$ cat config.mk
export PLATFORM = asap7
export DESIGN_NAME = mem_init_seq
export DESIGN_NICKNAME = d
export VERILOG_FILES = /design/src/rtl/mem_init_seq.sv
export SDC_FILE = /design/constraint.sdc
export NUM_CORES = 1
export LEC_CHECK = 0
export ABC_CLOCK_PERIOD_IN_PS = 790
export BUFFER_PORTS_ARGS = -buffer_cell BUFx3_ASAP7_75t_R
export CAP_MARGIN = 10
export CORE_MARGIN = 1
export CORE_UTILIZATION = 55
export CORNER = TC
export CTS_CLUSTER_SIZE = 10
export DETAILED_ROUTE_END_ITERATION = 10
export GPL_TIMING_DRIVEN = 0
export PLACE_DENSITY = 0.85
export SYNTH_ARGS = -nofsm -noshare
export SYNTH_HDL_FRONTEND = slang
export SYNTH_SLANG_ARGS = --single-unit
$ cat constraint.sdc
# times in ps, capacitances in fF
create_clock -name clk -period 790 [get_ports clk]
set_clock_uncertainty 15 [all_clocks]
set_input_delay 237 -clock clk [delete_from_list [all_inputs] [get_ports clk]]
set_output_delay 237 -clock clk [all_outputs]
set_load 0.5 [all_outputs]
$ cat src/rtl/mem_init_seq.sv
// Memory-fill sequencer: writes ZERO/INDEX/LFSR/CONST patterns into N_CH target memories in turn.
// Optional macro MEM_INIT_SEQ_BYTEMASK_EN: LFSR-mode data keeps only the low LFSR byte.
module mem_init_seq #(
    parameter int DATA_W = 32,
    parameter int ADDR_W = 8,
    parameter int N_CH   = 3
) (
    input  logic                clk,
    input  logic                rst,
    input  logic                clr,
    input  logic                start,
    input  logic [2*N_CH-1:0]   cfg_mode,
    input  logic [ADDR_W:0]     cfg_len,
    input  logic [15:0]         cfg_seed,
    input  logic [DATA_W-1:0]   cfg_const,
    input  logic                wr_ready,
    output logic                wr_en,
    output logic [2:0]          wr_ch,
    output logic [ADDR_W-1:0]   wr_addr,
    output logic [DATA_W-1:0]   wr_data,
    output logic                busy,
    output logic                done,
    output logic [1:0]          o_dbg_state,
    output logic [15:0]         o_dbg_lfsr
);

    // Handshake: a write transfers on a rising edge where wr_en and wr_ready are both high;
    // while wr_en=1 and wr_ready=0, wr_ch/wr_addr/wr_data hold their values.

    typedef enum logic [1:0] {
        IDLE    = 2'd0,
        WRITE   = 2'd1,
        NEXT_CH = 2'd2,
        DONE    = 2'd3
    } state_t;

    localparam logic [ADDR_W:0] LEN_MAX  = {1'b1, {ADDR_W{1'b0}}};
    localparam logic [2:0]      LAST_CH  = 3'(N_CH - 1);
    localparam logic [15:0]     LFSR_DEF = 16'hACE1;

    state_t              r_state;
    logic [2*N_CH-1:0]   r_mode;
    logic [ADDR_W:0]     r_len;
    logic [DATA_W-1:0]   r_const;
    logic [15:0]         r_lfsr;
    logic                r_wr_en;
    logic [2:0]          r_wr_ch;
    logic [ADDR_W-1:0]   r_wr_addr;
    logic [DATA_W-1:0]   r_wr_data;
    logic                r_busy;
    logic                r_done;

    logic [ADDR_W:0]     w_len_sat;
    logic [15:0]         w_seed;
    logic [ADDR_W:0]     w_addr_ext;
    logic [ADDR_W-1:0]   w_addr_inc;
    logic                w_last;
    logic [2:0]          w_nxt_ch;
    logic [1:0]          w_cur_mode;
    logic [1:0]          w_nxt_mode;
    logic [15:0]         w_lfsr_adv;

    function automatic logic [15:0] lfsr_step(input logic [15:0] s);
        return {1'b0, s[15:1]} ^ (s[0] ? 16'hB400 : 16'h0000);
    endfunction

    function automatic logic [DATA_W-1:0] lfsr_data(input logic [15:0] s);
`ifdef MEM_INIT_SEQ_BYTEMASK_EN
        return {{(DATA_W-8){1'b0}}, s[7:0]};
`else
        return {(DATA_W/16){s}};
`endif
    endfunction

    function automatic logic [DATA_W-1:0] word_data(input logic [1:0]        mode,
                                                    input logic [ADDR_W-1:0] addr,
                                                    input logic [15:0]       s,
                                                    input logic [DATA_W-1:0] k);
        case (mode)
            2'b00:   return '0;
            2'b01:   return DATA_W'(addr);
            2'b10:   return lfsr_data(s);
            default: return k;
        endcase
    endfunction

    always_comb begin
        w_len_sat  = (cfg_len > LEN_MAX) ? LEN_MAX : cfg_len;
        w_seed     = (cfg_seed == 16'h0000) ? LFSR_DEF : cfg_seed;
        // Compare in ADDR_W+1 bits so a full 2^ADDR_W channel ends without wrapping addr.
        w_addr_ext = {1'b0, r_wr_addr} + {{ADDR_W{1'b0}}, 1'b1};
        w_addr_inc = w_addr_ext[ADDR_W-1:0];
        w_last     = (w_addr_ext == r_len);
        w_nxt_ch   = (r_wr_ch == LAST_CH) ? r_wr_ch : r_wr_ch + 3'd1;
        w_cur_mode = r_mode[int'(r_wr_ch)*2 +: 2];
        w_nxt_mode = r_mode[int'(w_nxt_ch)*2 +: 2];
        w_lfsr_adv = (w_cur_mode == 2'b10) ? lfsr_step(r_lfsr) : r_lfsr;
    end

    always_ff @(posedge clk) begin
        if (rst) begin
            r_state   <= IDLE;
            r_mode    <= '0;
            r_len     <= '0;
            r_const   <= '0;
            r_lfsr    <= LFSR_DEF;
            r_wr_en   <= 1'b0;
            r_wr_ch   <= '0;
            r_wr_addr <= '0;
            r_wr_data <= '0;
            r_busy    <= 1'b0;
            r_done    <= 1'b0;
        end else if (clr) begin
            r_state <= IDLE;
            r_wr_en <= 1'b0;
            r_busy  <= 1'b0;
            r_done  <= 1'b0;
        end else begin
            case (r_state)
                IDLE: begin
                    if (start) begin
                        r_mode    <= cfg_mode;
                        r_len     <= w_len_sat;
                        r_const   <= cfg_const;
                        r_lfsr    <= w_seed;
                        r_wr_ch   <= '0;
                        r_wr_addr <= '0;
                        r_wr_data <= word_data(cfg_mode[1:0], '0, w_seed, cfg_const);
                        r_busy    <= 1'b1;
                        if (w_len_sat == '0) begin
                            r_state <= NEXT_CH;
                            r_wr_en <= 1'b0;
                        end else begin
                            r_state <= WRITE;
                            r_wr_en <= 1'b1;
                        end
                    end
                end
                WRITE: begin
                    if (wr_ready) begin
                        r_lfsr <= w_lfsr_adv;
                        if (w_last) begin
                            r_state <= NEXT_CH;
                            r_wr_en <= 1'b0;
                        end else begin
                            r_wr_addr <= w_addr_inc;
                            r_wr_data <= word_data(w_cur_mode, w_addr_inc, w_lfsr_adv, r_const);
                        end
                    end
                end
                NEXT_CH: begin
                    if (r_wr_ch == LAST_CH) begin
                        r_state <= DONE;
                        r_busy  <= 1'b0;
                        r_done  <= 1'b1;
                    end else begin
                        r_wr_ch   <= w_nxt_ch;
                        r_wr_addr <= '0;
                        r_wr_data <= word_data(w_nxt_mode, '0, r_lfsr, r_const);
                        if (r_len == '0) begin
                            r_state <= NEXT_CH;
                        end else begin
                            r_state <= WRITE;
                            r_wr_en <= 1'b1;
                        end
                    end
                end
                default: begin
                    r_state <= IDLE;
                    r_done  <= 1'b0;
                end
            endcase
        end
    end

    assign wr_en       = r_wr_en;
    assign wr_ch       = r_wr_ch;
    assign wr_addr     = r_wr_addr;
    assign wr_data     = r_wr_data;
    assign busy        = r_busy;
    assign done        = r_done;
    assign o_dbg_state = r_state;
    assign o_dbg_lfsr  = r_lfsr;

endmodule

==> results.md <==
- CTS root buf: BUFx4
- Most frequent cell after synthesis: DFFHQNx1
- Synth area leader: DFFHQNx1
- First-pass GRT wire length: around 3800 um
- Max cap viols: 0
- Boundary Pins: 132
- Number of global-route vias before repair: roughly 7,300
- Seq cells post-synth: around 110
- CP Max Fanout: 10
- Post-Syn Nets: around 840
- Initial core utilization: 0.563
- Slowest CP cell: DFFHQNx1
- CORE AREA: around 170 um^2
- Buffer depth of the longest clock path: 2
- Wirelength per Cell: ~2.5 um
- WHS Path Cells: 1
- Number of DRC markers in iteration 0: between 200 and 250
- Layout cell share with drive strength beyond 1: 0.439
- Post-layout minimum cycle time: between 400 and 500 ps
- DRT Pass-1 Iters: 6
- Overflow after GRT: 0
- Ys Warns: 1
- Required @ worst endpoint: roughly 540 ps
- Cell Pwr Density: around 3300 nW/um^2
- Crit path capture type: output port
- Avg Inst Size Synth: roughly 0.13 um^2
- Min-delay worst type: reg2reg
- Design Area, Final: 112 um^2
- Max Clock Freq: between 2000 and 2500 MHz
- Crit-path cells: BUFx2, INVx1, BUFx3
- Mapped Area: around 96 um^2
- Final Wtd Congestion: 0.646
- Synth top cells by count: DFFHQNx1, OA211x2, NAND2x1
- Synth Flop Type: DFFHQNx1
- Final period utilization: 0.602
- Nets@finish: 975
- Number of cell rows: 48
- Max Slew Vio Count: 0
- Worst path max stage delay: approximately 54 ps
- Pleak: roughly 100 nW
- Hold Crit Endpoint: wr_data[24]
- Share of flip-flops with an asynchronous set or reset: 0
- Top post-synthesis cells by area: DFFHQNx1, OA211x2, NAND2x1, AO21x1, INVx1
- Antenna-violating nets left: 0
- Vias/cell: 8.00
- TritonCTS clock tree: done
- Relative slew slack: 0.743
- Hpwl dp: just under 2000 um
- Htree depth: 3
- Cts bufs inserted: 9
- Vias: ~8,100
- Clock transition at path regs: around 33 ps
- Reg2Reg Depth: 9
- Dpl cell area: around 110 um^2
- Status: complete, no violations
- Sequential element share of the synthesized area: 0.336
- FILL cells: roughly 960
- Port buffer count: between 100 and 150
- Clk sinks: between 100 and 150
- Die area: around 230 um^2
- Total GRT Usage: 0.132
- Capturing point of the worst reg2reg path: wr_data[17]
- VDD IR max: about 1.1 mV
- CP arrival: between 200 and 250 ps
- Total Wirelength: between 2000 and 3000 um
- Syn-to-layout area delta: 16.4%
- Post-CTS Hold Buffers: 0
- CTS-repair resized insts: 0
- Top cell type's share of synthesized area: 0.336
- Synth Instances: 768
- Setup Total Neg Slack: 0 ps
- Kind of critical path: reg2out
- Hold Violations, Final: 0
- Total setup buffers inserted after CTS: 0
- R2r startpoint: wr_ch[2]
- Antenna Cells: 0
- R2R setup slack: around 370 ps
- Pin count of the biggest net entering global routing: 20
- Die X: ~15 um
- Die Ht: approximately 15 um
- Worst Setup Start Kind: flop
- Skew-Pair Late Insertion Delay: roughly 70 ps
- Final setup violating endpoints: 0
- RSZ-0062 raised after global routing: no
- Slew @ Worst Pin: just over 80 ps
- Worst hold start: wr_data[24]
- Synth unique cells: 39
- Drt drc: 0
[metrics by stage]
step / setup slack [ps] / instances / util / power (mW) / hold slack (ps)
global route: 303 / 1008 / 0.656 / 0.374 / 45.3
global placement: 260 / 992 / 0.645 / 0.283 / 43.5
detailed placement: 257 / 992 / 0.645 / 0.283 / 43.1
floorplan: 294 / 768 / - / 0.255 / 41.4
finish: 315 / 1008 / 0.656 / 0.365 / 43.4
CTS: 313 / 1008 / 0.656 / 0.364 / 43.4
[critical path: cells and delay by family, from the launching register on]
kind | cells | cell delay [ps]
buffers and inverters | 3 | 99
DFF | 1 | 54
[cells by family (layout without fill, tap and decap cells)]
kind of cell    count (synthesis)  after routing  synth area share
flops                         111            111             0.336
xor+xnor                       21             21            0.0352
fa+ha+maj                       1              1           0.00136
buf+inv                       140            284            0.0841
compound gates                273            273             0.334
simple gates                  222            222             0.209
[worst max-delay path by stage]
stage          cells past startpoint  slack, ps              to            from
2_1_floorplan                      7        294     wr_data[27]     cfg_seed[3]
3_3_place_gp                       8        260     wr_data[27]     cfg_seed[3]
3_5_place_dp                       8        257     wr_data[11]     cfg_seed[3]
4_1_cts                            3        313  o_dbg_state[1]  o_dbg_state[1]
5_1_grt                            3        303  o_dbg_state[1]  o_dbg_state[1]
6_report                           3        315  o_dbg_state[1]  o_dbg_state[1]
[state kept, by name, indices dropped and copies added, names as in the netlist]
name         flops
r_const         32
wr_data         32
o_dbg_lfsr      16
r_len            9
wr_addr          8
r_mode           6
wr_ch            3
o_dbg_state      2
busy             1
done             1
wr_en            1
[cell type report]
class,instances,area (um^2),area share
Buffer,55,4.33,0.0387
Clock buffer,9,0.919,0.00820
Timing Repair Buffer,128,11.2,0.100
Multi-Input combinational cell,517,55.7,0.498
Sequential cell,111,32.4,0.289
Tap cell,96,2.80,0.0250
Clock inverter,7,0.889,0.00794
Inverter,85,3.76,0.0336
[per-layer routing]
metal / wire length, um / part of all wire / vias to the layer above / GRT usage
M7: 0 / 0 / - / 0
M6: 4 / 0.0016 / 0 / 0
M5: 88 / 0.035 / 8 / 0.0397
M4: 414 / 0.16 / 125 / 0.0440
M3: 1160 / 0.46 / 757 / 0.250
M2: 857 / 0.34 / 4164 / 0.312
M1: - / - / 3005 / -
[power by group]
group | total [mW] | internal [mW] | switching (mW)
sequential | 0.188 | 0.179 | 0.00856
clock | 0.0879 | 0.0261 | 0.0618
combinational | 0.0894 | 0.0466 | 0.0427
total | 0.365 | 0.252 | 0.113
[cells in the final DEF (no fill, tap or decap), types with 3 or more instances in the layout]
master	netlist	routed
BUFx3	7	135
DFFHQNx1	111	111
OA211x2	97	97
NAND2x1	88	88
INVx1	82	82
AO21x1	57	57
BUFx2	45	45
AND2x2	25	25
AOI21x1	23	23
OR3x1	22	22
NOR2x1	21	21
OR2x2	19	19
OA21x2	18	18
XNOR2x2	18	18
AND3x1	18	18
AO221x1	16	16
OR4x1	15	15
OAI21x1	13	13
AOI211x1	12	12
OA22x2	11	11
BUFx4	0	9
AND4x1	7	7
AO22x1	6	6
AO32x1	6	6
AOI22x1	5	5
BUFx6f	3	3
INVx2	3	3
NOR3x1	3	3
OA222x2	3	3
INVx3	0	3
INVx6	0	3
(Power assumes the default switching activity.)
